<file path="src/rtl/fetch_unit_f_pkg.sv">
// Shared types and constants for the F-stage fetch unit: word type, reset
// constants, FSM encoding and the PC alignment helper.
package fetch_unit_f_pkg;

  typedef logic [31:0] word_t;

  localparam word_t RESET_PC_DEF = 32'h0000_3000;
  localparam word_t NOP_WORD_DEF = 32'h0000_0000;

  typedef logic [1:0] state_t;

  localparam state_t ST_REQ  = 2'd0;
  localparam state_t ST_WAIT = 2'd1;
  localparam state_t ST_HOLD = 2'd2;

  localparam word_t WORD_MASK = 32'hFFFF_FFFC;

  // Redirect targets drop their byte offset so fetches stay word aligned.
  function automatic word_t align_word(input word_t addr);
    return addr & WORD_MASK;
  endfunction

endpackage

</file>
<file path="src/rtl/fetch_unit_f_if.sv">
// Instruction memory request/response bus between the fetch unit (master)
// and the variable-latency instruction memory (slave).
interface fetch_unit_f_if;
  import fetch_unit_f_pkg::*;

  logic  im_req;
  word_t im_addr;
  logic  im_rvalid;
  word_t im_rdata;

  modport master (
    output im_req,
    output im_addr,
    input  im_rvalid,
    input  im_rdata
  );

  modport slave (
    input  im_req,
    input  im_addr,
    output im_rvalid,
    output im_rdata
  );

endinterface

</file>
<file path="src/rtl/fetch_unit_f.sv">
// F-stage fetch unit: owns the PC, issues one fetch at a time, holds the word
// until D accepts it, and applies D-stage redirects after the delay slot.
module fetch_unit_f
  import fetch_unit_f_pkg::*;
#(
  parameter word_t RESET_PC = RESET_PC_DEF,
  parameter word_t NOP_WORD = NOP_WORD_DEF
) (
  input  logic                  clk,
  input  logic                  reset,
  input  logic                  D_en,
  input  logic                  redirect_valid,
  input  word_t                 redirect_pc,
  fetch_unit_f_if.master        im,
  output word_t                 IR_F,
  output word_t                 pc4_F,
  output word_t                 pc8_F,
  output logic                  F_valid
);

  state_t state_q, state_d;
  word_t  pc_q, pc_d;
  word_t  ir_buf_q, ir_buf_d;
  logic   pend_valid_q, pend_valid_d;
  word_t  pend_pc_q, pend_pc_d;

  word_t  redirect_tgt;
  word_t  next_pc;
  logic   consume;

  assign redirect_tgt = align_word(redirect_pc);
  assign consume      = (state_q == ST_HOLD) && D_en;

  // A live redirect beats a remembered one, which beats sequential flow.
  always_comb begin
    next_pc = pc_q + 32'd4;
    if (redirect_valid) begin
      next_pc = redirect_tgt;
    end else if (pend_valid_q) begin
      next_pc = pend_pc_q;
    end
  end

  always_comb begin
    state_d      = state_q;
    pc_d         = pc_q;
    ir_buf_d     = ir_buf_q;
    pend_valid_d = pend_valid_q;
    pend_pc_d    = pend_pc_q;

    case (state_q)
      ST_REQ: begin
        state_d = ST_WAIT;
      end
      ST_WAIT: begin
        if (im.im_rvalid) begin
          ir_buf_d = im.im_rdata;
          state_d  = ST_HOLD;
        end
      end
      ST_HOLD: begin
        if (D_en) begin
          state_d      = ST_REQ;
          pc_d         = next_pc;
          pend_valid_d = 1'b0;
        end
      end
      default: begin
        state_d = ST_REQ;
      end
    endcase

    // The fetch in flight or held word is the delay slot; remember the target.
    if (redirect_valid && !consume) begin
      pend_valid_d = 1'b1;
      pend_pc_d    = redirect_tgt;
    end
  end

  always_ff @(posedge clk) begin
    if (reset) begin
      state_q      <= ST_REQ;
      pc_q         <= RESET_PC;
      ir_buf_q     <= '0;
      pend_valid_q <= 1'b0;
      pend_pc_q    <= '0;
    end else begin
      state_q      <= state_d;
      pc_q         <= pc_d;
      ir_buf_q     <= ir_buf_d;
      pend_valid_q <= pend_valid_d;
      pend_pc_q    <= pend_pc_d;
    end
  end

  assign im.im_req  = (state_q == ST_REQ);
  assign im.im_addr = pc_q;
  assign F_valid    = (state_q == ST_HOLD);
  assign IR_F       = F_valid ? ir_buf_q : NOP_WORD;
  assign pc4_F      = pc_q + 32'd4;
  assign pc8_F      = pc_q + 32'd8;

endmodule

</file>
<file path="src/flat_wrapper.sv">
// flat-port wrapper written by rule: the top's interface ports become plain ports
module fetch_unit_f_flat import fetch_unit_f_pkg::*;
#(
  parameter word_t RESET_PC = RESET_PC_DEF,
  parameter word_t NOP_WORD = NOP_WORD_DEF
)
  (clk, reset, D_en, redirect_valid, redirect_pc, IR_F, pc4_F, pc8_F, F_valid, im_im_req, im_im_addr, im_im_rvalid, im_im_rdata);
  fetch_unit_f_if im_i ();
  input  logic clk;
  input  logic reset;
  input  logic D_en;
  input  logic redirect_valid;
  input  word_t redirect_pc;
  output word_t IR_F;
  output word_t pc4_F;
  output word_t pc8_F;
  output logic F_valid;
  output wire logic [$bits(im_i.im_req)-1:0] im_im_req;
  output wire logic [$bits(im_i.im_addr)-1:0] im_im_addr;
  input wire logic [$bits(im_i.im_rvalid)-1:0] im_im_rvalid;
  input wire logic [$bits(im_i.im_rdata)-1:0] im_im_rdata;
  assign im_im_req = im_i.im_req;
  assign im_im_addr = im_i.im_addr;
  assign im_i.im_rvalid = im_im_rvalid;
  assign im_i.im_rdata = im_im_rdata;
  fetch_unit_f #(.RESET_PC(RESET_PC), .NOP_WORD(NOP_WORD)) u_core (.clk(clk), .reset(reset), .D_en(D_en), .redirect_valid(redirect_valid), .redirect_pc(redirect_pc), .im(im_i), .IR_F(IR_F), .pc4_F(pc4_F), .pc8_F(pc8_F), .F_valid(F_valid));
endmodule
</file>
<file path="config.mk">
export PLATFORM = asap7
export DESIGN_NAME = fetch_unit_f_flat
export DESIGN_NICKNAME = d
export VERILOG_FILES = /design/src/rtl/fetch_unit_f_pkg.sv /design/src/rtl/fetch_unit_f_if.sv /design/src/rtl/fetch_unit_f.sv /design/src/flat_wrapper.sv
export SDC_FILE = /design/constraint.sdc
export NUM_CORES = 1
export LEC_CHECK = 0
export ABC_AREA = 1
export BUFFER_PORTS_ARGS = -buffer_cell BUFx4_ASAP7_75t_R
export CORE_AREA = 1.5 1.5 17 12.6
export CORNER = BC
export DETAILED_ROUTE_END_ITERATION = 6
export DIE_AREA = 0 0 18.5 14.1
export GPL_ROUTABILITY_DRIVEN = 0
export PLACE_DENSITY = 0.93
export SLEW_MARGIN = 25
export SYNTH_ARGS = -nofsm -noshare
export SYNTH_HDL_FRONTEND = slang
export SYNTH_SLANG_ARGS = --single-unit
</file>
<file path="constraint.sdc">
# times in ps, capacitances in fF
create_clock -name clk -period 330 [get_ports clk]
set_clock_uncertainty 5 [all_clocks]
set_input_delay 49.5 -clock clk [delete_from_list [all_inputs] [get_ports clk]]
set_output_delay 49.5 -clock clk [all_outputs]
set_load 0.5 [all_outputs]
</file>
==> results of run 1 <==
## worst min path at each step
stage | slack, ps | start | cells after the start | end
CTS | 11 | im_im_rdata[30] | 2 | u_core.ir_buf_q[30]$_SDFFE_PP0P_
detailed placement | 40 | u_core.pend_pc_q[5]$_SDFFE_PP0P_ | 2 | u_core.pend_pc_q[5]$_SDFFE_PP0P_
global placement | 39 | u_core.pend_pc_q[5]$_SDFFE_PP0P_ | 2 | u_core.pend_pc_q[5]$_SDFFE_PP0P_
global route | 9 | im_im_rdata[25] | 2 | u_core.ir_buf_q[25]$_SDFFE_PP0P_
finish | 13 | im_im_rdata[10] | 2 | u_core.ir_buf_q[10]$_SDFFE_PP0P_
floorplan | 38 | u_core.pend_pc_q[5]$_SDFFE_PP0P_ | 2 | u_core.pend_pc_q[5]$_SDFFE_PP0P_
## worst max-delay path, delay by kind of cell, from the launching register on
family | cells | cell delay (ps)
and+or+nand+nor | 6 | 112
xor gates and xnor gates | 1 | 25
DFF | 1 | 58
buffers and inverters | 1 | 17
## flip-flops by register name (all words and copies together) (netlist names)
name,cells
u_core.pend_valid_q,1
u_core.pend_pc_q,30
u_core.ir_buf_q,32
u_core.state_q,2
u_core.im.im_addr,30
## cell type report
| class | count | area [um^2] |
|---|---|---|
| fillers | 861 | 56.51 |
| clock buffers | 14 | 1.648 |
| tie cells | 6 | 0.2624 |
| multi-input cells | 495 | 52.87 |
| repair buffers | 202 | 20.44 |
| well taps | 80 | 2.333 |
| flip-flops and latches | 95 | 27.75 |
| clock inverters | 2 | 0.1458 |
| inverters | 110 | 4.841 |
## placed cells by master, fill, tap and decap left out, types with 3 or more instances in the layout
cell and instances:
BUFx4 199, OA21x2 131, INVx1 108, DFFHQNx1 92, NOR2x1 62, AOI21x1 54
NAND2x1 42, XOR2x2 42, AND3x1 42, AO21x1 37, OAI21x1 25, AND2x2 17
BUFx3 12, OA211x2 11, NOR2x2 10, NAND2x2 9, TIELOx1 6, BUFx2 4
DFFHQNx2 3
## layer usage
metal  vias up  share of wire (%)  wire length, um  GRT usage (%)
M1        2762                  -                -              -
M4         149                 14              320          3.737
M3         634                 44             1020          19.27
M7           -                  0                0              0
M2        3772                 36              843          24.62
M6           0                  0                0              0
M5           0                6.1              142          4.192
## stage by stage
stage | total power, mW | cells | hold WS [ps]
floorplan | 0.6537 | 763 | 38.24
global placement | 0.7134 | 988 | 39.29
detailed placement | 0.7154 | 988 | 40.03
CTS | 0.9745 | 1004 | 11.29
global route | 0.9980 | 1004 | 8.659
finish | 0.9731 | 1004 | 13.04
## kinds of logic after synthesis
group                  Yosys count
other                            1
flip-flops                      95
AND/OR/NAND/NOR                184
XOR/XNOR                        43
AO/OA/AOI/OAI                  268
buffers and inverters          167
## power by group
part,switching [mW],internal [mW]
clock network,0.149,0.124
logic,0.0998,0.119
registers,0.0168,0.464
## what timing repair did
action / CTS / global route
setup buffers: 0 / 0
gates resized for setup: 0 / 3
endpoints found under the setup margin: 0 / 6
==> results.yml, run 1 <==
synthesis:
  syn_area_per_cell_um2: 0.1191
  synth_top_flop_cell: "DFFHQNx1"
  synth.ff_latch_count: 95
  synth_top_area_cell: "DFFHQNx1"
  yosys.area_share.xor_xnor_pct: 7.640
  synth_top_area_share_pct: 30.69
  synth_comb_area_leader: "compound AO/OA/AOI/OAI gates"
  ys_async_sr_fraction_pct: 0
  syn_inst: 758
  synth_compound_area_share_pct: 31.66
  synth_warnings: 1
  synth-adder-area-share_pct: 0
  ys_types: 31
  syn_area_um2: 90.27
  ys_top_cells_by_count: "131 x OA21x2, 108 x INVx1, 95 x DFFHQNx1, 62 x NOR2x1, 54 x AOI21x1"
  yosysSeqAreaShare_pct: 30.69
  synthTopCellsByArea: "DFFHQNx1 31%, OA21x2 15%, XOR2x2 7.5%, AOI21x1 7.0%, NOR2x1 6.0%"
  synth.most_common_cell: "OA21x2"
  synth_simple_gate_area_share_pct: 19.27
floorplanning:
  initial_utilization_pct: 54.12
  fp.dieW_um: 18.50
  core_area_um2: 166.8
  placementRows: 40
  dieArea_um2: 260.9
  io_pins: 199
  die_h_um: 14.10
worst_setup_path:
  crit_path_start_kind: "flip-flop"
  r2r_cells: 5
  crit_required_ps: 276
  arrival_ps: 266
  crit_path_start: "u_core.im.im_addr[4]$_SDFFE_PP0P_"
  cp_slowest_cell: "DFFHQNx2"
  r2r-end: "u_core.im.im_addr[10]$_SDFFE_PP0P_"
  cp-end-kind: "output pin"
  path_max_fanout: 6
  crit_type: "flip-flop to output pin"
  path_cells: "NOR2x2 -> NAND2x2 -> NOR2x2 -> NAND2x2 -> NOR2x1 -> NAND2x1 -> XOR2x2 -> BUFx4"
  critical-path-max-stage-delay_ps: 58
  reg2reg_slack_ps: 90
  reg2reg_from: "u_core.state_q[0]$_SDFFE_PP0P_"
  setup.worst_path.end: "pc8_F[22]"
power:
  cellLeakagePower_nw: 73.61
  pwr_density_cell_nw_per_um2: 8824
  vdd_drop_max_mv: 3.069
clock_tree:
  htree_levels: 3
  tritoncts: "done"
  clk_latency_ps: 50
  cts_hold_buf: 0
  cts.path.max_buffers: 2
  root_buffer: "BUFx4"
  clk_pin_slew_ps: 21
  cts.sinks: 95
  cts_buffers: 9
grt:
  grt_pass1_wl_um: 3503
  grt_start_max_net_pins: 67
  grt_usage_pct: 10.56
  gr-total-overflow: 0
  grt_pass1_vias: 6545
timing:
  drv_slew: 0
  period_share_pct: 97.05
  finalHoldViolCount: 0
  rsz0062_at_grt: "no"
  layout_min_cycle_time_ps: 320.3
  relSlewSlack_pct: 60.16
  maxClockFrequency_mhz: 3122
  worst_pin_slew_ps: 127.5
  setup-tns-final_ps: 0
  setup_viol: 0
  fin_ws_ps: 9.735
routing:
  dr.first_iter.drc_count: 97
  ant_nets: 0
  wl_per_cell_um: 2.317
  drc: 0
  vias_per_cell: 7.288
  vias: 7317
  routed_wl_um: 2326
  first_pass_iters: 4
finish:
  area_delta_synth_final_pct: 22.18
  drive_gt1_share_pct: 48.27
  postLayoutCoreUtil_pct: 66.12
  diodes: 0
  nets: 988
  fin_area_um2: 110.3
place:
  dp_hpwl_um: 1793
  port_buffers: 190
  dp_slack_ps: 58.90
  dpl_cell_area_um2: 108.4
run:
  maxCapViolations: 0
status:
  status: "finished clean"
worst_hold_path:
  hp-class: "input port to flip-flop"
Power figures use the tool's default switching activity.
==> inputs of run 2 (changes only) <==
- CAP_MARGIN: unset -> 15
- CORE_AREA: 1.5 1.5 17 12.6 -> 1 1 16.5 12.1
- DIE_AREA: 0 0 18.5 14.1 -> 0 0 17.5 13.1
==> results.yml, run 2 (same netlist as run 1, synthesis figures left out) <==
timing:
  layout_min_cycle_time_ps: 319.1
  fin_ws_ps: 10.90
  rsz0062_at_grt: "no"
  maxClockFrequency_mhz: 3134
  worst_pin_slew_ps: 162.6
  period_share_pct: 96.70
  finalHoldViolCount: 0
  relSlewSlack_pct: 49.18
  setup-tns-final_ps: 0
  setup_viol: 0
  drv_slew: 0
grt:
  grt_pass1_vias: 6643
  grt_pass1_wl_um: 3396
  grt_usage_pct: 11.75
  grt_start_max_net_pins: 67
  gr-total-overflow: 0
worst_setup_path:
  r2r-end: "u_core.pend_pc_q[5]$_SDFFE_PP0P_"
  path_max_fanout: 7
  crit_type: "flip-flop to output pin"
  setup.worst_path.end: "pc8_F[22]"
  arrival_ps: 265
  cp-end-kind: "output pin"
  reg2reg_slack_ps: 88
  crit_required_ps: 276
  reg2reg_from: "u_core.state_q[0]$_SDFFE_PP0P_"
  crit_path_start: "u_core.im.im_addr[3]$_SDFFE_PP0P_"
  crit_path_start_kind: "flip-flop"
  r2r_cells: 6
routing:
  routed_wl_um: 2243
  dr.first_iter.drc_count: 100
  wl_per_cell_um: 2.230
  ant_nets: 0
  first_pass_iters: 4
  vias: 7304
  vias_per_cell: 7.260
  drc: 0
place:
  dp_cells: 988
  port_buffers: 190
  dp_slack_ps: 53.00
  dp_hpwl_um: 1707
finish:
  drive_gt1_share_pct: 48.49
  stdcell_count: 1006
  top_register: "u_core.ir_buf_q"
  fillers: 852
  area_delta_synth_final_pct: 22.56
  largest_reg_flops: 32
  nets: 990
  final_common_cell: "BUFx4"
  diodes: 0
  final_cell_mix: "199 x BUFx4, 131 x OA21x2, 108 x INVx1"
clock_tree:
  cts.path.max_buffers: 2
  root_buffer: "BUFx4"
  clk_latency_ps: 50
  cts_buffers: 9
  tritoncts: "done"
  htree_levels: 3
  cts.sinks: 95
  clk_pin_slew_ps: 22
floorplanning:
  dieArea_um2: 229.3
  die_h_um: 13.10
  core_area_um2: 166.8
  fp.dieW_um: 17.50
  initial_utilization_pct: 54.12
  io_pins: 199
  placementRows: 40
power:
  pwr_density_cell_nw_per_um2: 8891
  p_total_mw: 0.9836
  cellLeakagePower_nw: 74.14
  vdd_drop_max_mv: 4.008
worst_hold_path:
  hp-class: "input port to flip-flop"
  hold_start: "im_im_rdata[3]"
  hold_depth: 2
status:
  status: "finished clean"
run:
  maxCapViolations: 0
==> run 2: per-layer routing <==
| layer | routed length (um) | share of wire [%] | GRT usage, % |
|---|---|---|---|
| M7 | 0 | 0 | 0 |
| M6 | 0 | 0 | 0 |
| M5 | 135 | 6.0 | 4.067 |
| M4 | 344 | 15 | 5.318 |
| M3 | 981 | 44 | 21.68 |
| M2 | 782 | 35 | 26.84 |
==> run 2: cell type report <==
cell class / count / area (um^2) / share of cell area [%]
tie cells: 6 / 0.2624 / 0.2372
well taps: 80 / 2.333 / 2.109
inverters: 110 / 4.841 / 4.375
clock inverters: 3 / 0.2770 / 0.2504
flip-flops and latches: 95 / 27.76 / 25.09
multi-input cells: 495 / 52.87 / 47.79
clock buffers: 13 / 1.618 / 1.463
repair buffers: 204 / 20.67 / 18.69
==> run 2: worst min-delay path by stage <==
stage                                            end  slack (ps)
floorplan           u_core.pend_pc_q[5]$_SDFFE_PP0P_          38
global placement    u_core.pend_pc_q[5]$_SDFFE_PP0P_          39
detailed placement  u_core.pend_pc_q[5]$_SDFFE_PP0P_          40
CTS                  u_core.ir_buf_q[3]$_SDFFE_PP0P_          11
global route         u_core.ir_buf_q[5]$_SDFFE_PP0P_           9
finish               u_core.ir_buf_q[3]$_SDFFE_PP0P_          12
==> run 2: critical path: stages (launching register included) <==
cell	delay [ps]
DFFHQNx2	57
NOR2x2	22
NAND2x2	19
NOR2x2	19
NAND2x2	17
NOR2x1	21
NAND2x1	15
XOR2x2	25
BUFx4	17
==> run 2: timing repair <==
item / in CTS / in global routing
endpoints found under the setup margin: 4 / 6
hold buffers: 0 / 0
gates cloned: 0 / 0
setup buffers: 0 / 2
gates resized for setup: 1 / 3
==> run 2: power breakdown <==
group          switching, mW  internal (mW)  total, mW
Combinational          0.102          0.120      0.222
Clock                  0.155          0.127      0.282
Sequential            0.0151          0.464      0.479
==> run 2: stage by stage <==
stage	cell area, um^2	util (%)	hold slack (ps)
after global placement	108.4	65.02	39.49
final	110.6	66.33	11.85
after floorplan	90.48	-	38.24
after detailed placement	108.4	65.02	40.14
after global routing	110.6	66.33	9.272
after CTS	110.4	66.16	11.31
